===== config.mk =====
export PLATFORM = asap7
export DESIGN_NAME = handshaked_reg_chain
export DESIGN_NICKNAME = d
export VERILOG_FILES = /design/src/rtl/handshaked_reg_chain.sv
export SDC_FILE = /design/constraint.sdc
export NUM_CORES = 1
export LEC_CHECK = 0
export BUFFER_PORTS_ARGS = -buffer_cell BUFx2_ASAP7_75t_R
export CORE_MARGIN = 0.5
export CORE_UTILIZATION = 39
export CORNER = WC
export DETAILED_ROUTE_END_ITERATION = 10
export PLACE_DENSITY_LB_ADDON = 0.3
export SLEW_MARGIN = 40
export SYNTH_ARGS = -nofsm -noshare
export SYNTH_HDL_FRONTEND = slang
export SYNTH_SLANG_ARGS = --single-unit

===== constraint.sdc =====
# times in ps, capacitances in fF
create_clock -name clk -period 370 [get_ports clk]
set_input_delay 74 -clock clk [delete_from_list [all_inputs] [get_ports clk]]
set_output_delay 74 -clock clk [all_outputs]
set_load 1 [all_outputs]

===== src/rtl/handshaked_reg_chain.sv =====
// ============================================================================
//  Module   : handshaked_reg_chain
//  Purpose  : Chain of DEPTH valid/ready register stages. Adds DEPTH cycles of
//             registered latency to a handshaked stream with full throughput,
//             backpressure, bubble collapsing, flush and occupancy reporting.
//  Config   : `define HANDSHAKED_REG_CHAIN_DATA_RST_EN to make rst also load
//             INIT_VAL into every data register. When undefined, only the
//             valid bits and the occupancy counter are reset.
//  Ports    : clk, rst           - clock, synchronous active-high reset
//             i_din_data/_vld    - upstream payload and valid
//             o_din_rd           - upstream ready
//             o_dout_data/_vld   - downstream payload and valid (last stage)
//             i_dout_rd          - downstream ready
//             i_flush            - synchronous clear of all stages
//             o_occupancy        - number of stages holding valid data
//  Revision : 1.0 - initial release
// ============================================================================
`default_nettype none

module handshaked_reg_chain #(
  parameter int                    DATA_WIDTH = 8,
  parameter int                    DEPTH      = 2,
  parameter logic [DATA_WIDTH-1:0] INIT_VAL   = '0
) (
  input  logic                         clk,
  input  logic                         rst,
  input  logic [DATA_WIDTH-1:0]        i_din_data,
  input  logic                         i_din_vld,
  output logic                         o_din_rd,
  output logic [DATA_WIDTH-1:0]        o_dout_data,
  output logic                         o_dout_vld,
  input  logic                         i_dout_rd,
  input  logic                         i_flush,
  output logic [$clog2(DEPTH+1)-1:0]   o_occupancy
);

  localparam int OCC_W = $clog2(DEPTH+1);

  // w_rd[i] is the ready seen by stage i; w_rd[DEPTH] is the sink's ready.
  // A stage is ready when it is empty or its content moves on this cycle,
  // which is what lets an empty stage absorb words while the output stalls.
  logic [DEPTH:0]      w_rd;
  logic [DEPTH-1:0]    w_vld;
  logic                w_in_xfer;
  logic                w_out_xfer;
  logic [OCC_W-1:0]    r_occ;

  assign w_rd[DEPTH] = i_dout_rd;
  assign o_din_rd    = w_rd[0] & ~i_flush & ~rst;
  assign w_in_xfer   = i_din_vld & o_din_rd;
  assign w_out_xfer  = w_vld[DEPTH-1] & i_dout_rd;

  for (genvar i = 0; i < DEPTH; i++) begin : g_stage
    logic                  r_vld;
    logic [DATA_WIDTH-1:0] r_data;
    logic                  w_up_vld;
    logic [DATA_WIDTH-1:0] w_up_data;

    assign w_rd[i]  = ~r_vld | w_rd[i+1];
    assign w_vld[i] = r_vld;

    if (i == 0) begin : g_head
      // Only a completed input handshake may create a valid word.
      assign w_up_vld  = w_in_xfer;
      assign w_up_data = i_din_data;
    end else begin : g_body
      assign w_up_vld  = g_stage[i-1].r_vld;
      assign w_up_data = g_stage[i-1].r_data;
    end

    always_ff @(posedge clk) begin
      if (rst || i_flush) begin
        r_vld <= 1'b0;
      end else if (w_rd[i]) begin
        r_vld <= w_up_vld;
      end
    end

`ifdef HANDSHAKED_REG_CHAIN_DATA_RST_EN
    always_ff @(posedge clk) begin
      if (rst) begin
        r_data <= INIT_VAL;
      end else if (w_rd[i]) begin
        r_data <= w_up_data;
      end
    end
`else
    // Payload is don't-care while its valid bit is low, so no reset here.
    always_ff @(posedge clk) begin
      if (w_rd[i]) begin
        r_data <= w_up_data;
      end
    end
`endif
  end

`ifndef HANDSHAKED_REG_CHAIN_DATA_RST_EN
  // INIT_VAL only matters for the data-reset build.
  logic w_unused_init;
  assign w_unused_init = ^INIT_VAL;
`endif

  assign o_dout_vld  = g_stage[DEPTH-1].r_vld;
  assign o_dout_data = g_stage[DEPTH-1].r_data;

  // Occupancy tracks handshakes directly; simultaneous in/out cancel out.
  always_ff @(posedge clk) begin
    if (rst || i_flush) begin
      r_occ <= '0;
    end else if (w_in_xfer && !w_out_xfer) begin
      r_occ <= r_occ + 1'b1;
    end else if (!w_in_xfer && w_out_xfer) begin
      r_occ <= r_occ - 1'b1;
    end
  end

  assign o_occupancy = r_occ;

endmodule

`default_nettype wire


==> results.rst, run 1 <==
.. list-table::
   :header-rows: 1

   * - Metric
     - Value
   * - Result of the run
     - completed
   * - Total GRT Usage
     - 5.22%
   * - Number of storage elements in the synthesis netlist
     - 20
   * - Crit path setup slack, layout
     - 11.9 ps
   * - Remaining design rule violation count
     - 0
   * - Total routed wirelength
     - 164 um
   * - Final total power
     - 0.0886 mW
   * - Post-CTS Hold Fix Bufs
     - 0
   * - Largest net degree at the start of global routing
     - 18
   * - DRT antenna net count
     - 0
   * - Type of the tightest min-delay check
     - primary input to register
   * - Post-place setup slack
     - 60.8 ps
   * - Global routing's busiest layer
     - M3
   * - Final number of setup-violating endpoints
     - 0
   * - M3 usage
     - around a tenth
   * - Global-route wire length before repair
     - roughly 280 um
   * - Hold path start
     - i_din_data[6]
   * - Layout cell share with drive strength beyond 1
     - a little over two fifths
   * - H-tree lvl count
     - 1
   * - Iteration count of the initial detailed-routing pass
     - 2
   * - Critical path required time
     - slightly below 300 ps
   * - Die boundary height
     - approximately 6.6 um
   * - M4 usage
     - 1.19%
   * - Worst ir drop on vdd
     - ~2400 uV
   * - Launching element type of the critical path
     - register
   * - Final weighted congestion in routability-driven placement
     - approximately 0.47
   * - Mapped Area
     - roughly 12 um^2
   * - Number of cells produced by synthesis
     - 90
   * - Total power per unit cell area
     - roughly 6000 nW/um^2
   * - Warnings, synthesis
     - 1
   * - Number of gates resized after CTS
     - 0
   * - Maximum buffer depth of the clock tree
     - 2
   * - WL/cell
     - approximately 1.1 um
   * - Max-cap violation count
     - 0
   * - Sequential-to-total area share from yosys stat
     - about 48%
   * - Cell area after placement
     - 14.3 um^2
   * - Placeable Area
     - a little under 30 um^2
   * - Final critical delay including setup and external delays
     - around 360 ps
   * - Boundary Pins
     - 25
   * - Arrival time reported for the critical path endpoint
     - roughly 280 ps
   * - Die area
     - between 40 and 50 um^2
   * - Critical path peak fanout
     - 3
   * - Wire length on M2
     - approximately 63 um
   * - Leakage power figure
     - roughly 170 nW
   * - Synth Area per Inst
     - roughly 0.13 um^2
   * - Initial cell density of the core
     - 40.4%
   * - Final number of hold-violating endpoints
     - 0
   * - Final Max Tran Viols
     - 0
   * - DR vias
     - about 770
   * - Chip Width
     - 6.55 um
   * - Half-perimeter wire length after detailed placement
     - 122 um
   * - CP endpoint kind
     - output port
   * - Total M3 wirelength after detailed routing
     - 80 um
   * - Number of global-route vias before repair
     - 803
   * - Unique cell type count in the Yosys netlist
     - 19
   * - Diode count
     - 0
   * - Adder and majority cell fraction of the synthesized area
     - 0%
   * - Fraction of the cycle the final worst path needs
     - between 90% and 100%
   * - Highest attainable clock frequency
     - 2790 MHz
   * - Simple-gate portion of the synthesized area
     - 19.5%
   * - Final TNS setup
     - 0 ps
   * - Clk root buf
     - BUFx2_ASAP7_75t_R
   * - Clock transition at the registers of the reported paths
     - approximately 53 ps
   * - TritonCTS sink count
     - 20
   * - Area growth, synth to finish
     - 23.2%
   * - Main combinational cell family by area after synthesis
     - compound AO/OA/AOI/OAI gates
   * - Clock latency on the worst-skew pair
     - 69 ps
   * - Net count of the mapped netlist
     - approximately 100
   * - Clock buffer count from CTS
     - 3
   * - Setup repair after global routing missed its margin
     - no
   * - Layout filler cell count
     - around 180
   * - M2 Track Usage GR
     - 10.4%
   * - CTS tree
     - built
   * - Core Rows
     - 20
   * - Worst Path Class, Setup
     - register to output port
   * - Slew at the pin with the worst max-slew slack
     - roughly 80 ps
   * - Cell area after layout
     - between 10 and 15 um^2
   * - Worst clock skew
     - about 6.6 ps
   * - # nets final
     - 130
   * - Vias per cell
     - between 4 and 5
   * - M4 Wirelength
     - around 8 um
   * - Origin of the worst setup path
     - g_stage[0].r_vld
   * - Synthesized-area fraction occupied by ao, oa, aoi and oai cells
     - about a fifth
   * - Number of buffers inserted by port buffering
     - 24
   * - Worst hold slack
     - between 20 and 30 ps
   * - GRT overflow
     - 0
   * - Start of the worst register-to-register path
     - o_dout_vld
   * - Relative slew slack
     - 75.1%
   * - Initial DRC count
     - 25
   * - Synthesized-area fraction occupied by xor and xnor cells
     - 0%
## metrics by stage
stage	utilization (%)	cells
CTS	49.6	155
detailed placement	48.2	150
global route	49.8	156
global placement	48.2	150
finish	49.8	156
floorplan	-	90
## critical path: stages, from the launching register on
cell and delay, ps:
DFFHQNx1_ASAP7_75t_R 99, OR3x1_ASAP7_75t_R 54, AND2x2_ASAP7_75t_R 34, BUFx2_ASAP7_75t_R 29
## registers in the layout (all words and copies together), names as in the netlist
register        cells
g_stage.r_vld       1
o_dout_data         8
g_stage.r_data      8
o_occupancy         2
o_dout_vld          1
## final cells by class
cell class	instances	area (um^2)	share of cell area, %
clock buffers	4	0.335	2.26
inverters	15	0.671	4.53
multi-input cells	50	4.83	32.6
flip-flops and latches	20	5.83	39.4
well taps	40	1.17	7.87
repair buffers	27	1.98	13.4
## cell usage in the layout (no fill, tap or decap)
| cell | n |
|---|---|
| AO21x1_ASAP7_75t_R | 9 |
| INVx2_ASAP7_75t_R | 1 |
| AND4x2_ASAP7_75t_R | 1 |
| BUFx4f_ASAP7_75t_R | 1 |
| BUFx3_ASAP7_75t_R | 1 |
| AND3x1_ASAP7_75t_R | 1 |
| DFFHQNx1_ASAP7_75t_R | 20 |
| OR3x1_ASAP7_75t_R | 3 |
| INVx1_ASAP7_75t_R | 14 |
| AND2x2_ASAP7_75t_R | 1 |
| AOI21x1_ASAP7_75t_R | 1 |
| OA211x2_ASAP7_75t_R | 1 |
| NOR2x1_ASAP7_75t_R | 10 |
| NAND2x1_ASAP7_75t_R | 8 |
| OA21x2_ASAP7_75t_R | 11 |
| OR2x4_ASAP7_75t_R | 1 |
| OA31x2_ASAP7_75t_R | 1 |
| OAI21x1_ASAP7_75t_R | 1 |
| AND3x2_ASAP7_75t_R | 1 |
| BUFx2_ASAP7_75t_R | 29 |
## where the power goes
part	leakage, nW	internal, mW	switching, mW
clock	4.71	0.0104	0.0151
sequential	60.9	0.0511	0.00144
combinational	102	0.00629	0.00421
total	168	0.0677	0.0207
## repair_timing
item / CTS / global route
endpoints found under the setup margin: 1 / 1
setup buffers: 1 / 1
pin swaps: 0 / 1
## metal layers
| metal | part of all wire, % | vias to the layer above |
|---|---|---|
| M7 | 0 | - |
| M6 | 0 | 0 |
| M5 | 6.7 | 2 |
| M4 | 4.9 | 19 |
| M3 | 49 | 29 |
| M2 | 38 | 384 |
| M1 | - | 334 |
## kinds of logic after synthesis
| kind of cell | Yosys count |
|---|---|
| compound gates | 24 |
| buf+inv | 20 |
| flops | 20 |
| simple gates | 26 |
## synth_stat cells
cell                  count  area, um^2
AOI21x1_ASAP7_75t_R       1       0.117
BUFx4f_ASAP7_75t_R        1       0.117
INVx1_ASAP7_75t_R        14       0.612
AO21x1_ASAP7_75t_R        9       0.787
OA21x2_ASAP7_75t_R       11        1.12
BUFx6f_ASAP7_75t_R        4       0.583
NOR2x1_ASAP7_75t_R       10       0.875
OAI21x1_ASAP7_75t_R       1       0.117
OR3x1_ASAP7_75t_R         3       0.262
AND2x2_ASAP7_75t_R        1      0.0875
OA211x2_ASAP7_75t_R       1       0.117
AND3x1_ASAP7_75t_R        1      0.0875
NAND2x1_ASAP7_75t_R       8       0.700
AND3x2_ASAP7_75t_R        1       0.102
DFFHQNx1_ASAP7_75t_R     20        5.83
OR2x4_ASAP7_75t_R         1       0.117
INVx2_ASAP7_75t_R         1      0.0583
AND4x2_ASAP7_75t_R        1       0.117
OA31x2_ASAP7_75t_R        1       0.219
## worst paths after layout
path,to,slack [ps],depth (start not counted)
worst min-delay path,g_stage[0].r_data[6],29,2
worst max-delay path,o_din_rd,12,3
worst max register to register,o_occupancy[1],50,5
worst min register to register,o_dout_data[6],97,2
Note: power is estimated with default switching activity, not from simulation.
==> run 2: changes to the inputs <==
GPL_TIMING_DRIVEN = 0   (was unset)
MAX_ROUTING_LAYER = M5   (was unset)
==> run 2 against run 1 <==
  * Sequential share of layout area shrank 1.4 points
  * Largest cell class unchanged
  * Via count rose by 4.2%
  * First-iteration DRC count is 48% lower
==> results.rst, run 2 (same netlist as run 1, synthesis figures left out) <==
.. list-table::
   :header-rows: 1

   * - Metric
     - Value
   * - Result of the run
     - completed
   * - H-tree lvl count
     - 1 (unchanged)
   * - Total power per unit cell area
     - 5830 nW/um^2 (-2.5%)
   * - Area growth, synth to finish
     - 27.8%
   * - Origin of the worst setup path
     - o_dout_vld
   * - Final number of hold-violating endpoints
     - 0 (unchanged)
   * - WL/cell
     - 1.07 um (+1.7%)
   * - Iteration count of the initial detailed-routing pass
     - 2 (unchanged)
   * - Diode count
     - 0 (unchanged)
   * - Fraction of the cycle the final worst path needs
     - 94.5% (-2.3 points)
   * - Boundary Pins
     - 25 (unchanged)
   * - Final number of setup-violating endpoints
     - 0 (unchanged)
   * - Number of buffers inserted by port buffering
     - 23 (-4.2%)
   * - Clk root buf
     - BUFx2_ASAP7_75t_R
   * - Die area
     - 42.9 um^2 (unchanged)
   * - Arrival time reported for the critical path endpoint
     - 275 ps (-9 ps)
   * - Critical register-to-register path endpoint
     - o_dout_data[3]
   * - # nets final
     - 133 (+2.3%)
   * - Final critical delay including setup and external delays
     - 349 ps (-8.64 ps)
   * - Max-cap violation count
     - 0 (unchanged)
   * - Critical path required time
     - 296 ps (about the same)
   * - Cell area after layout
     - 15.4 um^2 (+3.7%)
   * - Remaining design rule violation count
     - 0 (unchanged)
   * - Maximum buffer depth of the clock tree
     - 2 (unchanged)
   * - Final Max Tran Viols
     - 0 (unchanged)
   * - Chip Width
     - 6.55 um (unchanged)
   * - Number of global-route vias before repair
     - 799 (-0.50%)
   * - Relative slew slack
     - 78.5% (+3.4 points)
   * - CP endpoint kind
     - output port
   * - Worst Path Class, Setup
     - register to output port
   * - Cell area after placement
     - 14.9 um^2 (+3.8%)
   * - Most used cells in the layout excluding fill and tap cells
     - BUFx2_ASAP7_75t_R, DFFHQNx1_ASAP7_75t_R, INVx1_ASAP7_75t_R
   * - Half-perimeter wire length after detailed placement
     - 128 um (+5.0%)
   * - DRT antenna net count
     - 0 (unchanged)
   * - Type of the tightest min-delay check
     - primary input to register
   * - Final weighted congestion in routability-driven placement
     - 0.501 (+5.6%)
   * - Core Rows
     - 20 (unchanged)
   * - Utilization after layout
     - 51.7% (+1.9 points)
   * - Start of the worst register-to-register path
     - o_dout_vld
   * - Placeable Area
     - 29.7 um^2 (unchanged)
   * - Count of non-filler cells in the finished layout
     - 159 (+1.9%)
   * - Cell count of the worst hold path
     - 2 (unchanged)
   * - Clock transition at the registers of the reported paths
     - 54 ps (about the same)
   * - Clock buffer count from CTS
     - 3 (unchanged)
   * - Vias per cell
     - 5.03 (+2.2%)
   * - Most common cell after layout, fill and taps aside
     - BUFx2_ASAP7_75t_R
   * - CTS tree
     - built
   * - Total routed wirelength
     - 170 um (+3.7%)
   * - Initial cell density of the core
     - 40.4% (unchanged)
   * - Largest net degree at the start of global routing
     - 12 (-6)
   * - Slack of the worst reg-to-reg path
     - 42 ps (-8 ps)
   * - Leakage power figure
     - 183 nW (+9.2%)
   * - Post-CTS Hold Fix Bufs
     - 0 (unchanged)
   * - GRT overflow
     - 0 (unchanged)
   * - Worst ir drop on vdd
     - 2800 uV (+18%)
   * - Die boundary height
     - 6.55 um (unchanged)
   * - Layout cell share with drive strength beyond 1
     - 43.7% (+1.5 points)
   * - Initial DRC count
     - 13 (-48%)
   * - Worst clock skew
     - 6.05 ps (-0.544 ps)
   * - Reg2Reg Depth
     - 6 (+1)
   * - Clock latency on the worst-skew pair
     - 68 ps (about the same)
   * - Launching element type of the critical path
     - register
   * - TritonCTS sink count
     - 20 (unchanged)
   * - Highest attainable clock frequency
     - 2860 MHz (+2.5%)
   * - Critical path peak fanout
     - 2 (-1)
   * - Slew at the pin with the worst max-slew slack
     - 68.9 ps (-10.9 ps)
   * - Global-route wire length before repair
     - 305 um (+8.2%)
   * - Placed cells
     - 153 (+2.0%)
   * - Total GRT Usage
     - 7.18% (+2.0 points)
   * - Setup repair after global routing missed its margin
     - no
   * - Timing endpoint of the critical path
     - o_din_rd
   * - DR vias
     - 800 (+4.2%)
[run 2: worst max-delay path, cell delays in order, from the launching register on]
cell and delay, ps:
DFFHQNx1_ASAP7_75t_R 93, OR3x1_ASAP7_75t_R 56, AND2x4_ASAP7_75t_R 35, BUFx6f_ASAP7_75t_R 24
[run 2: power breakdown]
group / switching [mW] / internal, mW
logic: 0.00444 / 0.00695
clock network: 0.0153 / 0.0104
registers: 0.00140 / 0.0511
[run 2: timing repair]
action / CTS / global route
pin swaps: 1 / 1
resized for setup: 4 / 0
setup buffers: 4 / 0
cloned: 0 / 0
endpoints found under the setup margin: 1 / 1
[run 2: stage by stage]
stage          setup slack (ps)  hold slack, ps  TNS, ps  total power [mW]
6_report                   20.5            28.8        0            0.0897
5_1_grt                    3.92            24.2        0            0.0925
4_1_cts                   0.120            27.8        0            0.0903
3_5_place_dp              -9.36             100    -9.36            0.0655
3_3_place_gp              -8.41             100    -8.41            0.0654
2_1_floorplan              32.6            86.7        0            0.0616
[run 2: per-layer routing]
metal  vias up  routed length (um)  GRT usage (%)
M7           -                   0              -
M6           0                   0              -
M5           0                  10           3.47
M4          19                   6           1.39
M3          34                  82           10.4
M2         407                  70           12.0
M1         340                   -              -
[run 2: worst min-delay path by stage]
stage                    startpoint                   end  slack, ps
2_1_floorplan         i_din_data[0]  g_stage[0].r_data[0]         87
3_3_place_gp   g_stage[0].r_data[5]        o_dout_data[5]        100
3_5_place_dp   g_stage[0].r_data[1]        o_dout_data[1]        100
4_1_cts               i_din_data[6]  g_stage[0].r_data[6]         28
5_1_grt               i_din_data[6]  g_stage[0].r_data[6]         24
6_report              i_din_data[6]  g_stage[0].r_data[6]         29
[run 2: layout make-up]
| cell class | instances | area [um^2] |
|---|---|---|
| Tap cell | 40 | 1.17 |
| Inverter | 15 | 0.671 |
| Clock buffer | 4 | 0.335 |
| Fill cell | 161 | 14.4 |
| Timing Repair Buffer | 27 | 2.04 |
| Sequential cell | 20 | 5.83 |
| Multi-Input combinational cell | 50 | 4.88 |
| Buffer | 3 | 0.437 |
==> run 3: changes to the inputs <==
REMOVE_ABC_BUFFERS = 1   (was unset)
==> run 3 against run 2 <==
  * Clock power fell by 10%
  * Cell area is 2.3% lower
  * Clock skew up 1.5 ps
  * Register-to-register slack better by 7 ps
  * Non-clock buffer count unchanged
  * Via count shrank 3.9%
  * Global-route usage decreased by 0.69 points
  * Sequential power about the same
  * First-iteration DRC count grew 92%
  * Maximum frequency decreased by 1.1%
  * Count of clock-buffer cells in the layout fell by 1
==> results.rst, run 3 (same netlist as run 1, synthesis figures left out) <==
.. list-table::
   :header-rows: 1

   * - Metric
     - Value
   * - CP endpoint kind
     - output port
   * - Final critical delay including setup and external delays
     - 353 ps (+3.87 ps)
   * - Iteration count of the initial detailed-routing pass
     - 2 (unchanged)
   * - Global-route wire length before repair
     - 274 um (-10%)
   * - Cell area after layout
     - 15.0 um^2 (-2.3%)
   * - DR vias
     - 769 (-3.9%)
   * - Worst hold slack
     - 26.8 ps (-2.00 ps)
   * - Critical path required time
     - 296 ps (about the same)
   * - Slack of the worst reg-to-reg path
     - 50 ps (+7 ps)
   * - Type of the tightest min-delay check
     - primary input to register
   * - Core Rows
     - 20 (unchanged)
   * - Diode count
     - 0 (unchanged)
   * - Clock transition at the registers of the reported paths
     - 56 ps (+2 ps)
   * - Worst ir drop on vdd
     - 3260 uV (+16%)
   * - # nets final
     - 133 (unchanged)
   * - Post-CTS Hold Fix Bufs
     - 0 (unchanged)
   * - Vias per cell
     - 4.84 (-3.9%)
   * - Half-perimeter wire length after detailed placement
     - 118 um (-7.3%)
   * - Maximum buffer depth of the clock tree
     - 2 (unchanged)
   * - Largest net degree at the start of global routing
     - 17 (+5)
   * - Remaining design rule violation count
     - 0 (unchanged)
   * - Critical path peak fanout
     - 3 (+1)
   * - Launching element type of the critical path
     - register
   * - Die area
     - 42.9 um^2 (unchanged)
   * - TritonCTS sink count
     - 20 (unchanged)
   * - Leakage power figure
     - 173 nW (-5.8%)
   * - DRT antenna net count
     - 0 (unchanged)
   * - Worst clock skew
     - 7.58 ps (+1.53 ps)
   * - Area growth, synth to finish
     - 24.9%
   * - Setup repair after global routing missed its margin
     - no
   * - Max-cap violation count
     - 0 (unchanged)
   * - Result of the run
     - completed
   * - Critical register-to-register path endpoint
     - o_occupancy[1]
   * - Reg2Reg Depth
     - 5 (-1)
   * - Clk root buf
     - BUFx2_ASAP7_75t_R
   * - CTS tree
     - built
   * - Fraction of the cycle the final worst path needs
     - 95.5% (+1.0 points)
   * - H-tree lvl count
     - 1 (unchanged)
   * - Die boundary height
     - 6.55 um (unchanged)
   * - Post-place setup slack
     - 26.8 ps (+36.1 ps)
   * - Final Max Tran Viols
     - 0 (unchanged)
   * - Total power per unit cell area
     - 5750 nW/um^2 (-1.5%)
   * - Relative slew slack
     - 81.4% (+2.9 points)
   * - Number of buffers inserted by port buffering
     - 24 (+4.3%)
   * - Arrival time reported for the critical path endpoint
     - 279 ps (+4 ps)
   * - Worst Path Class, Setup
     - register to output port
   * - Layout cell share with drive strength beyond 1
     - 43.7% (unchanged)
   * - Final number of setup-violating endpoints
     - 0 (unchanged)
   * - Clock latency on the worst-skew pair
     - 69 ps (about the same)
   * - Hold path start
     - i_din_data[5]
   * - Most common cell after layout, fill and taps aside
     - BUFx2_ASAP7_75t_R
   * - Chip Width
     - 6.55 um (unchanged)
   * - Final number of hold-violating endpoints
     - 0 (unchanged)
   * - Start of the worst register-to-register path
     - o_dout_vld
   * - Slew at the pin with the worst max-slew slack
     - 59.6 ps (-9.31 ps)
   * - Cell count of the worst hold path
     - 2 (unchanged)
   * - Highest attainable clock frequency
     - 2830 MHz (-1.1%)
   * - WL/cell
     - 0.981 um (-8.2%)
   * - Initial DRC count
     - 25 (+12)
   * - Initial cell density of the core
     - 40.4% (unchanged)
   * - Final weighted congestion in routability-driven placement
     - 0.487 (-2.8%)
   * - Boundary Pins
     - 25 (unchanged)
   * - Hold Crit Endpoint
     - g_stage[0].r_data[5]
   * - Cell area after placement
     - 14.5 um^2 (-2.5%)
   * - Total routed wirelength
     - 156 um (-8.2%)
   * - Clock buffer count from CTS
     - 3 (unchanged)
   * - Number of global-route vias before repair
     - 735 (-8.0%)
   * - Most used cells in the layout excluding fill and tap cells
     - BUFx2_ASAP7_75t_R, DFFHQNx1_ASAP7_75t_R, INVx1_ASAP7_75t_R
   * - Placeable Area
     - 29.7 um^2 (unchanged)
   * - Crit path setup slack, layout
     - 16.6 ps (-3.87 ps)
   * - GRT overflow
     - 0 (unchanged)
   * - Total GRT Usage
     - 6.49% (-0.69 points)
[run 3: cell types whose count changed in the layout (fill, tap and decap cells not counted)]
| cell | previous run | this run |
|---|---|---|
| AND2x2_ASAP7_75t_R | 0 | 1 |
| AND2x4_ASAP7_75t_R | 1 | 0 |
| BUFx2_ASAP7_75t_R | 29 | 30 |
| BUFx3_ASAP7_75t_R | 0 | 3 |
| BUFx4f_ASAP7_75t_R | 1 | 0 |
| BUFx6f_ASAP7_75t_R | 4 | 0 |
| INVx3_ASAP7_75t_R | 0 | 1 |
[run 3: report_power, final]
part | total (mW) | internal (mW) | switching, mW
combinational | 0.0108 | 0.00643 | 0.00426
sequential | 0.0525 | 0.0511 | 0.00139
clock | 0.0230 | 0.00749 | 0.0155
total | 0.0863 | 0.0650 | 0.0211
[run 3: final cells by class]
class,count,area (um^2)
well taps,40,1.17
clock inverters,1,0.0729
fillers,172,14.7
flip-flops and latches,20,5.83
inverters,15,0.671
multi-input cells,50,4.83
repair buffers,30,2.23
clock buffers,3,0.219
[run 3: critical path, stage by stage, from the launching register on]
cell and delay, ps:
DFFHQNx1_ASAP7_75t_R 91, OR3x1_ASAP7_75t_R 57, AND2x2_ASAP7_75t_R 37, BUFx3_ASAP7_75t_R 26
[run 3: how the worst max path moves through the flow]
stage / start / endpoint / slack, ps / cells after the start
after floorplan: o_dout_vld / o_din_rd / 12 / 2
after global placement: o_dout_vld / o_din_rd / -43 / 3
after detailed placement: i_dout_rd / o_din_rd / 27 / 5
after CTS: o_dout_vld / o_din_rd / -2 / 4
after global routing: o_dout_vld / o_din_rd / 5 / 3
final: o_dout_vld / o_din_rd / 17 / 3
[run 3: timing repair]
| item | CTS | global route |
|---|---|---|
| gates resized for setup | 1 | 0 |
| endpoints found under the hold margin | 0 | 0 |
| setup endpoints to repair | 1 | 1 |
| pin swaps | 1 | 1 |
| setup buffers | 4 | 0 |
[run 3: metal layers]
layer / track usage (%) / vias to the layer above / routed length, um
M7: - / - / 0
M6: - / 0 / 0
M5: 2.75 / 0 / 9
M4: 1.89 / 18 / 8
M3: 9.24 / 33 / 71
M2: 10.9 / 378 / 67
M1: - / 340 / -
[run 3: stage by stage]
step	instances	setup TNS, ps	util [%]	power (mW)
after CTS	160	-1.54	50.8	0.0869
after detailed placement	152	0	48.8	0.0651
final	159	0	50.5	0.0863
after global placement	149	-42.6	47.9	0.0649
after floorplan	85	0	-	0.0608
after global routing	159	0	50.5	0.0897
